==> config.mk <==
export PLATFORM = asap7
export DESIGN_NAME = nios2_oci_trace_capture
export DESIGN_NICKNAME = d
export VERILOG_FILES = /design/src/rtl/nios2_oci_trace_capture.sv
export SDC_FILE = /design/constraint.sdc
export NUM_CORES = 1
export LEC_CHECK = 0
export ABC_AREA = 1
export BUFFER_PORTS_ARGS = -buffer_cell BUFx2_ASAP7_75t_R
export CELL_PAD_IN_SITES_DETAIL_PLACEMENT = 1
export CELL_PAD_IN_SITES_GLOBAL_PLACEMENT = 1
export CORE_ASPECT_RATIO = 0.6
export CORE_MARGIN = 2
export CORE_UTILIZATION = 53
export CORNER = BC
export DETAILED_ROUTE_END_ITERATION = 16
export HOLD_SLACK_MARGIN = 6.0
export PLACE_DENSITY_LB_ADDON = 0.1
export SLEW_MARGIN = 20
export SYNTH_ARGS = -nofsm -noshare
export SYNTH_HDL_FRONTEND = slang
export SYNTH_SLANG_ARGS = --single-unit
==> constraint.sdc <==
# times in ps, capacitances in fF
create_clock -name clk -period 760 [get_ports clk]
set_input_delay 38 -clock clk [delete_from_list [all_inputs] [get_ports clk]]
set_output_delay 38 -clock clk [all_outputs]
set_load 3 [all_outputs]
==> src/rtl/nios2_oci_trace_capture.sv <==
// Trace capture front end: unpacks multi-frame DCT beats into a FIFO,
// exposes the FIFO through a valid/ready read port and tracks the test
// lifecycle (run, drain, done) along with frame and error statistics.
module nios2_oci_trace_capture #(
    parameter int FRAME_W = 10,
    parameter int LANES   = 3,
    parameter int CNT_W   = 4,
    parameter int DEPTH   = 16
) (
    input  logic                       clk,
    input  logic                       reset_n,
    input  logic                       enable,
    input  logic                       dct_valid,
    output logic                       dct_ready,
    input  logic [FRAME_W*LANES-1:0]   dct_buffer,
    input  logic [CNT_W-1:0]           dct_count,
    input  logic                       test_ending,
    input  logic                       test_has_ended,
    output logic                       rd_valid,
    input  logic                       rd_ready,
    output logic [FRAME_W-1:0]         rd_data,
    output logic [$clog2(DEPTH):0]     fill_level,
    output logic [31:0]                frame_total,
    output logic                       bad_count,
    output logic [1:0]                 state,
    output logic                       done
);

    localparam int PTR_W  = $clog2(DEPTH);
    localparam int FILL_W = PTR_W + 1;
    localparam int REM_W  = $clog2(LANES + 1);

    typedef enum logic [1:0] {
        IDLE  = 2'd0,
        RUN   = 2'd1,
        DRAIN = 2'd2,
        DONE  = 2'd3
    } state_t;

    state_t                     cur_state, nxt_state;
    logic [FRAME_W*LANES-1:0]   beat_buf;
    logic [REM_W-1:0]           rem;
    logic [REM_W-1:0]           lane;
    logic [FRAME_W-1:0]         mem [DEPTH];
    logic [PTR_W-1:0]           wr_ptr, rd_ptr;
    logic [FILL_W-1:0]          fill;
    logic [FRAME_W-1:0]         last_data;
    logic [FRAME_W-1:0]         cur_frame;
    logic [31:0]                total;
    logic                       bad;
    logic                       accept, push, pop, flush, start;

    // Handshakes are derived only from registered state, so dct_ready never
    // depends combinationally on dct_valid.
    assign dct_ready   = (cur_state == RUN) && (rem == '0);
    assign accept      = dct_valid && dct_ready;
    assign rd_valid    = (fill != '0);
    assign pop         = rd_valid && rd_ready;
    assign push        = (rem != '0) && ((fill < FILL_W'(DEPTH)) || pop);
    assign flush       = !enable;
    assign start       = (cur_state == IDLE) && enable;
    assign cur_frame   = beat_buf[int'(lane)*FRAME_W +: FRAME_W];

    // When empty the read port keeps showing the most recently popped frame.
    assign rd_data     = rd_valid ? mem[rd_ptr] : last_data;
    assign fill_level  = fill;
    assign frame_total = total;
    assign bad_count   = bad;
    assign state       = cur_state;
    assign done        = (cur_state == DONE);

    // Lifecycle state register.
    always_ff @(posedge clk or negedge reset_n) begin
        if (!reset_n) cur_state <= IDLE;
        else          cur_state <= nxt_state;
    end

    // Lifecycle transitions; dropping enable overrides everything else.
    always_comb begin
        nxt_state = cur_state;
        if (!enable) begin
            nxt_state = IDLE;
        end else begin
            case (cur_state)
                IDLE:    nxt_state = RUN;
                RUN:     if (test_ending || test_has_ended) nxt_state = DRAIN;
                DRAIN:   if (test_has_ended && (rem == '0) && (fill == '0)) nxt_state = DONE;
                DONE:    nxt_state = DONE;
                default: nxt_state = IDLE;
            endcase
        end
    end

    // Unpacker: latches a beat and walks its lanes one per FIFO write.
    always_ff @(posedge clk or negedge reset_n) begin
        if (!reset_n) begin
            beat_buf <= '0;
            rem      <= '0;
            lane     <= '0;
        end else if (flush) begin
            rem      <= '0;
            lane     <= '0;
        end else if (accept) begin
            beat_buf <= dct_buffer;
            lane     <= '0;
            rem      <= (dct_count > CNT_W'(LANES)) ? REM_W'(LANES) : REM_W'(dct_count);
        end else if (push) begin
            lane     <= lane + REM_W'(1);
            rem      <= rem - REM_W'(1);
        end
    end

    // FIFO storage; contents need no reset because occupancy gates reads.
    always_ff @(posedge clk) begin
        if (push && !flush) mem[wr_ptr] <= cur_frame;
    end

    // FIFO pointers and occupancy; pointers wrap naturally at DEPTH.
    always_ff @(posedge clk or negedge reset_n) begin
        if (!reset_n) begin
            wr_ptr    <= '0;
            rd_ptr    <= '0;
            fill      <= '0;
            last_data <= '0;
        end else if (flush) begin
            wr_ptr    <= '0;
            rd_ptr    <= '0;
            fill      <= '0;
        end else begin
            if (push) wr_ptr <= wr_ptr + PTR_W'(1);
            if (pop) begin
                rd_ptr    <= rd_ptr + PTR_W'(1);
                last_data <= mem[rd_ptr];
            end
            case ({push, pop})
                2'b10:   fill <= fill + FILL_W'(1);
                2'b01:   fill <= fill - FILL_W'(1);
                default: fill <= fill;
            endcase
        end
    end

    // Session statistics: cleared when a session starts, held while idle.
    always_ff @(posedge clk or negedge reset_n) begin
        if (!reset_n) begin
            total <= '0;
            bad   <= 1'b0;
        end else if (start) begin
            total <= '0;
            bad   <= 1'b0;
        end else if (!flush) begin
            if (push && (total != '1)) total <= total + 32'd1;
            if (accept && (dct_count > CNT_W'(LANES))) bad <= 1'b1;
        end
    end

endmodule

Yosys cells after proc, flatten, opt, wreduce, memory -nomap -nowiden
Memory sizes are Yosys's and may differ from the RTL's. Cells that the tools add are included.

Word-level logic and storage cells: 85. Bits in registers: 92. Bits in writable memories: 160. Memories: 1. Output and inout port bits: 53.

Add/subtract/negate cells: 7. Multiplexer cells: 26. Magnitude comparators: 2. Reductions and logical operators: 25. Shift operators: 1. Eq/ne operators: 12. Multipliers: 1.

Memory list: mem (depth 16, width 10, read ports 1, clocked after memory_dff 0, write ports 1, RTL line 44) `logic [FRAME_W-1:0] mem [DEPTH];`.

Operators with widths (number): two-way mux 32 bit (3); adder 32 x 1 -> 32 bit (second input constant) (1); != test 32 bit (second input constant) (1); indexed part select 30 x 7 -> 10 bit (1); two-way mux 2 bit (10); two-way mux 4 bit (4); logical AND 1 bit (10); two-way mux 10 bit (1); case mux 5 bit (2 select lines) (1); AND reduction 2 bit (5); adder 4 x 1 -> 4 bit (second input constant) (2); case mux 2 bit (4 select lines) (1); nonzero test 2 bit (4); == test 2 bit (second input constant) (3); != test 3 x 1 -> 1 bit (second input constant) (2); adder 5 x 1 -> 5 bit (second input constant) (1); zero test 5 bit (1); < comparator 5 bit (second input constant) (1); multiplier 2 x 3 -> 5 bit (second input constant) (1); two-way mux 1 bit (5); two-way mux 5 bit (1); nonzero test 5 bit (1); subtractor 5 x 1 -> 5 bit (second input constant) (1); == test 2 x 1 -> 1 bit (second input constant) (2); 8 further kinds (11).

Longest topological paths before layout
Gate-level depths: netlist (run 1).

Depth after elaboration: 8. Gate-level depth with buffers: 11. Gate-level depth less buffers: 11.

Worst setup path before layout (run 1)
No wires, ideal clock.

Path kind: reg-to-reg. Start point: register fill[0], in the netlist fill_level[0]. End point: register fill[3], in the netlist fill_level[3]. Clock period less this slack: 282.2 ps. Setup slack: 477.8 ps. Data arrival time: 266.0 ps. Buffers on the path: 0. Required time: 743.8 ps. Stages on the path, launching flop included: 11. Cell sequence: DFFASRHQNx1 > INVx2 > NOR2x1 > AND2x4 > NOR2x2 > NAND2x1 > FAx1 > FAx1 > XOR2x2 > XOR2x2 > OAI22x1.

Word-level cells in the longest chain between the ends: 7. Elaborated cells between the ends (all ways): 12.

Ends and longest elaborated chain: from (decl) (RTL line 46) `logic [FILL_W-1:0] fill;`; from (signal assigned) (RTL line 136) `2'b10: fill <= fill + FILL_W'(1);`; from (signal assigned) (RTL line 137) `2'b01: fill <= fill - FILL_W'(1);`; from (signal assigned) (RTL line 138) `default: fill <= fill;`; parallel branches: the longest is 7 deep, another holds < comparator 5 bit.

Parallel ways; which one is timed is not known. A chain may end at the register's enable or synchronous reset.

Worst setup path after layout (run 1)
Start point: register rd_ptr[1]. End point: output port rd_data[6].

Word-level cells in the longest chain between the ends: 2.

Ends and longest elaborated chain: from (decl) (RTL line 45) `logic [PTR_W-1:0] wr_ptr, rd_ptr;`; from (signal assigned) (RTL line 132) `rd_ptr <= rd_ptr + PTR_W'(1);`; memory read (16 x 10 bit); two-way mux 10 bit (RTL line 65) `assign rd_data = rd_valid ? mem[rd_ptr] : last_data;`; to (decl) (RTL line 21) `output logic [FRAME_W-1:0] rd_data,`.

No other way between the ends.

==> results.json, run 1 <==
{
  "status": "finished, final reports clean",
  "worstReg2RegStart": "rd_ptr[1]",
  "yosysMostFrequentCell": "AO21x1",
  "syn_to_final_growth_pct": 10.0,
  "gp_congestion": 0.566,
  "seqPwrFrac_pct": 36.7,
  "clock_skew_ps": 7.04,
  "start_util_pct": 53.9,
  "synthesis.area_sq_um": 186,
  "setup_violations": 0,
  "cts_buffer_depth": 3,
  "finalSetupTns_ps": 0,
  "numCtsBuffers": 14,
  "dieArea_sq_um": 522,
  "place_area_sq_um": 194,
  "die_h_microns": 18.5,
  "nNetsFinal": 1633,
  "hold_violations": 0,
  "slew_headroom_pct": 23.2,
  "utilization_pct": 59.3,
  "critPathLaunch": "rd_ptr[1]",
  "num_vias": 13270,
  "synth_top_area_share_pct": 25.0,
  "critical_path_required_ps": 722,
  "grt_pass1_vias": 12163,
  "vdd_ir_drop_max_v": 0.00339,
  "power_leakage_nw": 118,
  "detail_route.wl_per_cell_microns": 2.75,
  "vias_per_cell": 7.79,
  "cap_violations": 0,
  "ant_nets": 0,
  "slew_viol_final": 0,
  "syn_area_per_cell_sq_um": 0.133,
  "place.detailed.hpwl_microns": 3240,
  "worst-slew-pin-transition_ps": 246,
  "ios": 94,
  "min_period_ps": 501,
  "cts_tree": "built",
  "ys_ff_latch": 252,
  "holdWs_ps": 8.49,
  "share_comb_of_total_power_pct": 44.7,
  "grt_max_degree": 64,
  "synth-warning-count": 1,
  "fmax_mhz": 2000,
  "async_flop_share_pct": 36.5,
  "critPathCaptureType": "output pin",
  "critPathKind": "reg2out",
  "p_int_mw": 1.17,
  "cp-start-kind": "flip-flop",
  "grt_first_pass_wirelength_microns": 7020,
  "critPathArrivalTime_ps": 463,
  "synth.area.top_cells": "DFFHQNx1, DFFASRHQNx1, AO21x1",
  "switchingPower_mw": 0.819,
  "synth_seq_area_share_pct": 43.8,
  "clkSlewWorstSetupHoldPaths_ps": 17,
  "hp-start": "dct_buffer[19]",
  "synthCells": 1405,
  "h-tree-depth": 1,
  "rsz0062_at_grt": "false",
  "hold_class": "in2reg",
  "synthFlopType": "DFFHQNx1",
  "grt_overflow": 0,
  "drtIter0Drc": 356,
  "drive_above_1_share_pct": 21.1,
  "clock_power_share_pct": 18.6,
  "die_w_microns": 28.2,
  "drc": 0,
  "p_per_area_nw_per_um2": 9720,
  "coreArea_sq_um": 345,
  "root_buffer": "BUFx8",
  "yosys-top-cells-count": "AO21x1, NOR2x1, DFFHQNx1",
  "io_buffer_count": 93,
  "grt_use_total_pct": 10.5,
  "switching_share_pct": 41.1,
  "finalCritPeriodShare_pct": 65.9,
  "diodes": 0,
  "worstSkewPairLatency_ps": 66,
  "synth_top_area_cell": "DFFHQNx1",
  "synth_cell_types": 41,
  "first_pass_iters": 4,
  "cts.sinks": 252,
  "finalInstanceArea_sq_um": 205,
  "crit_fanout": 42,
  "routed_wl_microns": 4690,
  "rows": 53
}
-- what timing repair did --
action / 4_1_cts / 5_1_grt
hold buffers: 66 / 0
endpoints found under the hold margin: 57 / 0
resized for setup: 0 / 0
setup buffers: 0 / 0
-- flip-flops by register name, summed over array words and instances (netlist names) --
name,cells
frame_total,32
lane,2
fill_level,5
last_data,10
wr_ptr,4
rem,2
beat_buf,30
mem,160
state,2
rd_ptr,4
bad_count,1
-- routing by layer --
layer | routed length, microns | GRT usage [%]
M4 | 561 | 3.86
M2 | 1880 | 25.8
M5 | 106 | 1.44
M3 | 2130 | 20.0
M6 | 18 | 0.370
M7 | 0 | 0
-- critical path, cell delays in order (launching register included) --
cell and delay, ps:
DFFASRHQNx1 54, INVx1 80, NAND2x1 120, OA21x2 36, OA21x2 17, AOI221x1 21
OAI21x1 19, OAI21x1 11, BUFx2 22
-- area by class of cell --
cell class / instances / area, sq um
Inverter: 132 / 5.98
Sequential cell: 252 / 81.5
Fill cell: 2458 / 140
Tap cell: 106 / 3.09
Tie cell: 92 / 4.02
Clock buffer: 20 / 5.10
Clock inverter: 4 / 0.569
Multi-Input combinational cell: 932 / 92.0
Timing Repair Buffer: 166 / 12.7
-- power groups by stage --
stage / clock, mW / sequential (mW) / combinational, mW
after floorplan: 0 / 0.732 / 0.723
after global placement: 0 / 0.744 / 0.869
after detailed placement: 0 / 0.746 / 0.877
after CTS: 0.371 / 0.731 / 0.887
after global routing: 0.386 / 0.737 / 0.931
final: 0.370 / 0.731 / 0.891
-- placed cells by master, fill, tap and decap left out, types with 3 or more instances in the layout --
master       Yosys  layout
AOI221x1         7       7
AND3x1          35      35
OA21x2          61      61
BUFx8            0       5
OAI22x1          3       3
AO21x1         289     289
BUFx16f          0      14
AND4x1           3       3
AO32x1           4       4
AO221x1         16      16
AOI21x1         36      36
OAI21x1         62      62
NOR3x1           6       6
DFFASRHQNx1     92      92
XOR2x2          17      17
AND2x2          28      28
OR4x1            4       4
INVx3            1       3
AO22x1           3       3
TIEHIx1          1      92
BUFx2           76     161
NAND3x1          8       8
NAND2x2          5       5
INVx2            8       8
INVx1          122     122
DFFHQNx1       160     160
OA211x2         12      12
NOR2x1         202     201
NOR2x2           3       4
NAND2x1        113     113
BUFx3            8       5
OR2x2            3       3
-- cells by family after synthesis --
logic type | after synthesis | synth area share, %
flops | 252 | 43.8
fa+ha+maj | 2 | 0.219
xor+xnor | 18 | 1.56
other cells | 1 | 0.0235
buf+inv | 220 | 6.86
simple gates | 415 | 20.7
compound gates | 497 | 26.8
-- per-stage QoR --
stage	setup slack [ps]	power (mW)	cells
3_3_place_gp	345	1.61	1612
3_5_place_dp	340	1.62	1612
5_1_grt	249	2.05	1704
6_report	259	1.99	1704
4_1_cts	270	1.99	1702
2_1_floorplan	478	1.45	1496
-- worst paths after layout --
path	end	slack [ps]	cells past startpoint
worst min register to register	last_data[4]	40	1
max in group asynchronous	last_data[6]	620	3
worst max register to register	last_data[8]	380	7
worst max-delay path	rd_data[6]	259	8
worst min-delay path	beat_buf[19]	8	4
min in group asynchronous	beat_buf[0]	10	2
(Power assumes the default switching activity.)
==> run 2: changes to the inputs <==
Settings changed: CORE_UTILIZATION 53 to 44.
Clock period 760 ps to 440 ps, I/O delays scaled along.
==> run 2 against run 1 <==
  * First-iteration DRC count shrank 38%
  * Flip-flop and latch count is the same
  * Routed wire length grew 2.7%
  * Core utilization shrank 8.3 points
  * Largest cell class unchanged
  * Worst hold slack gained 1.7 ps
  * Critical endpoint is now rd_data[8]
  * Die area grew 17%
  * Count of clock-buffer cells in the layout grew 1
  * Critical path type unchanged
  * Cell area grew 3.2%
  * Clock skew shrank 0.49 ps
  * Highest routed layer is now M5
  * Cell count grew 7.0%
  * Via count grew 2.0%
  * Largest power group unchanged
==> results.json, run 2 (synthesized netlist as in run 1, its figures left out) <==
{
  "status": "finished, final reports clean",
  "syn_to_final_growth_pct": 13.6,
  "cp-start-kind": "flip-flop",
  "coreArea_sq_um": 414,
  "switching_share_pct": 40.6,
  "grt_max_degree": 62,
  "drc": 0,
  "crit_fanout": 20,
  "clkSlewWorstSetupHoldPaths_ps": 15,
  "ant_nets": 0,
  "place_area_sq_um": 196,
  "finalSetupTns_ps": 0,
  "cts.sinks": 252,
  "finalInstanceArea_sq_um": 212,
  "gp_congestion": 0.558,
  "rsz0062_at_grt": "false",
  "grt_first_pass_wirelength_microns": 7240,
  "rr_worst_depth": 9,
  "m2_length_microns": 2110,
  "drtIter0Drc": 222,
  "fmax_mhz": 2800,
  "worstReg2RegStart": "frame_total[0]",
  "die_w_microns": 30.6,
  "drive_above_1_share_pct": 24.8,
  "worstSkewPairLatency_ps": 65,
  "setup_ws_ps": 82.3,
  "nFillCells": 2825,
  "crit_top_cell": "OA21x2",
  "clock_power_share_pct": 18.7,
  "postCtsHoldBufs": 140,
  "h-tree-depth": 1,
  "first_pass_iters": 4,
  "power.total_mw": 3.52,
  "diodes": 0,
  "share_comb_of_total_power_pct": 45.5,
  "die_h_microns": 19.9,
  "switchingPower_mw": 1.43,
  "detail_route.wl_per_cell_microns": 2.64,
  "slew_headroom_pct": 34.7,
  "r2r_end": "frame_total[12]",
  "largest_reg_flops": 160,
  "cts_setup_buffers": 0,
  "cp_slowest_cell": "NAND2x1",
  "grt_pass1_vias": 12317,
  "hold_violations": 0,
  "cp_num_cells": 8,
  "max_stage_delay_ps": 58,
  "m3_wirelength_microns": 2210,
  "power_leakage_nw": 122,
  "critPathKind": "reg2out",
  "utilization_pct": 51.1,
  "worst-path-buf-inv": 2,
  "critPathLaunch": "rd_ptr[1]",
  "slew_viol_final": 0,
  "ctsResizeCount": 0,
  "rrSetupSlack_ps": 123,
  "cp-endpoint": "rd_data[8]",
  "routed_wl_microns": 4820,
  "ios": 94,
  "seqPwrFrac_pct": 35.8,
  "critPathArrivalTime_ps": 336,
  "hold_class": "in2reg",
  "grt_use_total_pct": 9.34,
  "root_buffer": "BUFx8",
  "place.detailed.hpwl_microns": 3150,
  "pre_cts_ws_ps": 135,
  "vdd_ir_drop_max_v": 0.00531,
  "critical_path_required_ps": 418,
  "worst-slew-pin-transition_ps": 209,
  "finalCritPeriodShare_pct": 81.3,
  "holdWs_ps": 10.2,
  "numCtsBuffers": 14,
  "cpLargestDelayFamily": "compound AO/OA/AOI/OAI gates",
  "p_int_mw": 2.09,
  "min_period_ps": 358,
  "num_vias": 13542,
  "dieArea_sq_um": 609,
  "nNetsFinal": 1712,
  "clock_skew_ps": 6.55,
  "final_cells": 1823,
  "rows": 58,
  "vias_per_cell": 7.43,
  "max_flop_register": "mem",
  "final_cell_mix": "AO21x1, BUFx2, NOR2x1",
  "setup_violations": 0,
  "start_util_pct": 45.0,
  "routed-wl-m4_microns": 404,
  "cts_tree": "built",
  "io_buffer_count": 93,
  "cap_violations": 0,
  "final_common_cell": "AO21x1",
  "p_per_area_nw_per_um2": 16700,
  "cp_cell_sequence": "INVx1 -> NAND2x1 -> OA21x2 -> OA21x2 -> AOI221x1 -> NOR2x1 -> AOI21x1 -> BUFx2",
  "grt_overflow": 0,
  "cts_buffer_depth": 3,
  "dp.cells": 1659,
  "critPathCaptureType": "output pin"
}
## run 2: cell count changes in the layout (fill, tap and decap cells not counted)
cell / before / now
INVx4: 0 / 1
BUFx8: 5 / 3
INVx5: 2 / 1
BUFx5: 0 / 1
BUFx6f: 0 / 2
BUFx4f: 0 / 1
BUFx24: 0 / 1
BUFx2: 161 / 235
CKINVDCx5p33: 1 / 0
BUFx3: 5 / 10
BUFx16f: 14 / 12
## run 2: how the worst min path moves through the flow
| stage | startpoint | endpoint | cells after the start |
|---|---|---|---|
| finish | dct_count[2] | rem[1] | 4 |
| global route | dct_count[2] | rem[1] | 4 |
| CTS | dct_count[2] | rem[1] | 4 |
| detailed placement | dct_buffer[7] | beat_buf[7] | 2 |
| global placement | dct_buffer[4] | beat_buf[4] | 2 |
| floorplan | reset_n | bad_count | 0 |
## run 2: layout make-up
type | instances | area (sq um) | area share, %
Clock buffer | 21 | 5.42 | 2.56
Inverter | 132 | 5.98 | 2.83
Tap cell | 146 | 4.26 | 2.01
Multi-Input combinational cell | 932 | 92.0 | 43.5
Clock inverter | 3 | 0.233 | 0.110
Tie cell | 92 | 4.02 | 1.90
Sequential cell | 252 | 81.5 | 38.5
Timing Repair Buffer | 245 | 18.2 | 8.58
## run 2: power groups by stage
stage / clock, mW / combinational [mW] / sequential, mW
after floorplan: 0 / 1.25 / 1.26
after global placement: 0 / 1.50 / 1.28
after detailed placement: 0 / 1.51 / 1.29
after CTS: 0.663 / 1.60 / 1.26
after global routing: 0.688 / 1.68 / 1.27
final: 0.661 / 1.60 / 1.26
## run 2: worst reg2reg max path, stage delays in order (launching register included)
cell and delay, ps:
DFFASRHQNx1 59, NOR2x2 19, NAND2x2 21, NOR3x2 26
NAND3x1 28, NOR3x1 23, AOI21x1 56, BUFx6f 34
NAND2x1 23, AOI21x1 10
## run 2: metal layers
layer	track usage, %	part of all wire, %
M2	24.1	44
M3	17.9	46
M6	0	0
M5	1.17	1.9
M7	0	0
M4	2.28	8.4
==> run 3: changes to the inputs <==
Settings changed: ABC_AREA 1 to 0.
Clock period 440 ps to 320 ps, I/O delays scaled along.
==> run 3 against run 2 <==
  * Clock power up 35%
  * Global-route usage down 0.41 points
  * Die area down 2.7%
  * Register-to-register slack worse by 78 ps
  * First-iteration DRC count up 9.9%
  * Non-clock buffer count up 34
  * Critical endpoint unchanged
==> results.json, run 3 <==
{
  "grt_first_pass_wirelength_microns": 6870,
  "setup_violations": 0,
  "critPathArrivalTime_ps": 295,
  "rows": 57,
  "p_per_area_nw_per_um2": 22800,
  "num_vias": 13284,
  "grt_use_total_pct": 8.93,
  "dieArea_sq_um": 593,
  "drtIter0Drc": 244,
  "routed-wl-m4_microns": 407,
  "rsz0062_at_grt": "true",
  "cts.sinks": 252,
  "die_h_microns": 19.7,
  "async_flop_share_pct": 36.5,
  "drc": 0,
  "grt_max_degree": 38,
  "syn_to_final_growth_pct": 16.3,
  "final_cell_mix": "BUFx2, NAND2x1, OA21x2",
  "min_period_ps": 311,
  "m2_length_microns": 2060,
  "drive_above_1_share_pct": 41.5,
  "critPathCaptureType": "output pin",
  "finalCritPeriodShare_pct": 97.3,
  "start_util_pct": 45.0,
  "cp-start-kind": "flip-flop",
  "critPathKind": "reg2out",
  "nNetsFinal": 1661,
  "share_comb_of_total_power_pct": 47.2,
  "critical_path_required_ps": 304,
  "place.detailed.hpwl_microns": 2890,
  "seqPwrFrac_pct": 34.0,
  "slew_viol_final": 0,
  "synth_seq_area_share_pct": 45.2,
  "clock_skew_ps": 8.11,
  "final_common_cell": "BUFx2",
  "cap_violations": 0,
  "synthFlopType": "DFFHQNx1",
  "switching_share_pct": 36.0,
  "vias_per_cell": 7.51,
  "max_stage_delay_ps": 46,
  "io_buffer_count": 93,
  "r2r_end": "frame_total[5]",
  "coreArea_sq_um": 401,
  "synth_top_area_share_pct": 25.9,
  "diodes": 0,
  "rrSetupSlack_ps": 45,
  "grt_overflow": 0,
  "root_buffer": "BUFx8",
  "first_pass_iters": 4,
  "crit_fanout": 26,
  "cp_slowest_cell": "DFFASRHQNx1",
  "synth.area.top_cells": "DFFHQNx1, DFFASRHQNx1, OA21x2",
  "clkSlewWorstSetupHoldPaths_ps": 15,
  "hold_class": "in2async",
  "numCtsBuffers": 14,
  "synth-warning-count": 1,
  "hold_violations": 0,
  "detail_route.wl_per_cell_microns": 2.56,
  "power_leakage_nw": 123,
  "cpLargestDelayFamily": "compound AO/OA/AOI/OAI gates",
  "m3_wirelength_microns": 1930,
  "rr_worst_depth": 6,
  "switchingPower_mw": 1.72,
  "ys_ff_latch": 252,
  "fmax_mhz": 3210,
  "ant_nets": 0,
  "synth_top_area_cell": "DFFHQNx1",
  "worst-slew-pin-transition_ps": 150,
  "slew_headroom_pct": 53.2,
  "vdd_ir_drop_max_v": 0.00704,
  "worstReg2RegStart": "frame_total[0]",
  "clock_power_share_pct": 18.7,
  "max_flop_register": "mem",
  "synth_cell_types": 36,
  "synthCells": 1329,
  "cts_tree": "built",
  "p_int_mw": 3.06,
  "grt_pass1_vias": 11995,
  "die_w_microns": 30.1,
  "yosys-top-cells-count": "NAND2x1, OA21x2, DFFHQNx1",
  "worst-path-buf-inv": 4,
  "ios": 94,
  "cts_buffer_depth": 3,
  "finalSetupTns_ps": 0,
  "cp_cell_sequence": "BUFx3 -> INVx5 -> BUFx6f -> OA211x2 -> AO21x1 -> AO221x1 -> OAI21x1 -> OA21x2 -> BUFx2",
  "syn_area_per_cell_sq_um": 0.136,
  "status": "finished, final reports clean",
  "largest_reg_flops": 160,
  "setup_ws_ps": 8.68,
  "synthesis.area_sq_um": 180,
  "worstSkewPairLatency_ps": 66,
  "pre_cts_ws_ps": 49.0,
  "h-tree-depth": 1,
  "gp_congestion": 0.554,
  "routed_wl_microns": 4530,
  "top_layer": "M5"
}
## run 3: power groups by stage
stage | Combinational [mW] | Clock [mW] | Sequential, mW
2_1_floorplan | 1.76 | 0 | 1.63
6_report | 2.26 | 0.895 | 1.63
3_5_place_dp | 2.03 | 0 | 1.66
5_1_grt | 2.36 | 0.936 | 1.64
3_3_place_gp | 2.02 | 0 | 1.66
4_1_cts | 2.18 | 0.903 | 1.63
## run 3: worst register-to-register path: stages, from the launching register on
cell and delay (ps):
DFFASRHQNx1 57, OR4x1 43, OR4x2 45, OR3x1 45, OA211x2 38, OR2x2 18
OA211x2 24
## run 3: layout make-up
cell class	count	area, sq um
multi-input combinational	903	88.8
timing repair buffer	279	22.1
fill	2754	191
tap	143	4.17
sequential	252	81.5
clock buffer	22	5.51
inverter	76	3.38
tie	92	4.02
clock inverter	2	0.102
## run 3: cells by family (layout without fill, tap and decap cells)
family	Yosys count	count (layout)	share of synthesized area, %
other cells	1	92	0.0243
simple gates	466	466	23.2
xor+xnor	13	13	1.17
flops	252	252	45.2
compound gates	422	422	24.3
buf+inv	173	379	5.85
fa+ha+maj	2	2	0.227
## run 3: worst max path at each step
stage / start / end / slack [ps] / cells after the start
2_1_floorplan: fill_level[0] / fill_level[3] / 51 / 8
3_3_place_gp: frame_total[0] / frame_total[5] / 52 / 6
3_5_place_dp: frame_total[0] / frame_total[5] / 49 / 6
4_1_cts: rd_ptr[0] / rd_data[5] / 0.4 / 9
5_1_grt: rd_ptr[0] / rd_data[8] / -5 / 9
6_report: rd_ptr[0] / rd_data[8] / 9 / 9
## run 3: per-stage QoR
stage	power, mW	cells	util [%]	area (sq um)	hold slack, ps
floorplan	3.39	1420	-	184	-0.903
global placement	3.68	1586	47.6	191	30.8
detailed placement	3.69	1586	47.6	191	31.0
CTS	4.71	1765	51.9	208	8.23
global route	4.94	1769	52.3	210	6.41
finish	4.78	1769	52.3	210	4.75
## run 3: timing repair
| action | 4_1_cts | 5_1_grt |
|---|---|---|
| hold endpoints to repair | 82 | 0 |
| gates cloned | 2 | 4 |
| setup buffers | 3 | 0 |
| pin swaps | 1 | 14 |
| resized for setup | 8 | 36 |
| setup endpoints to repair | 10 | 9 |
| hold buffers | 150 | 0 |
## run 3: per-layer routing
layer	vias to the layer above	global-route usage, %
M1	4968	-
M2	7546	24.1
M3	667	15.9
M4	103	2.36
M5	0	1.39
M6	0	0
M7	-	0
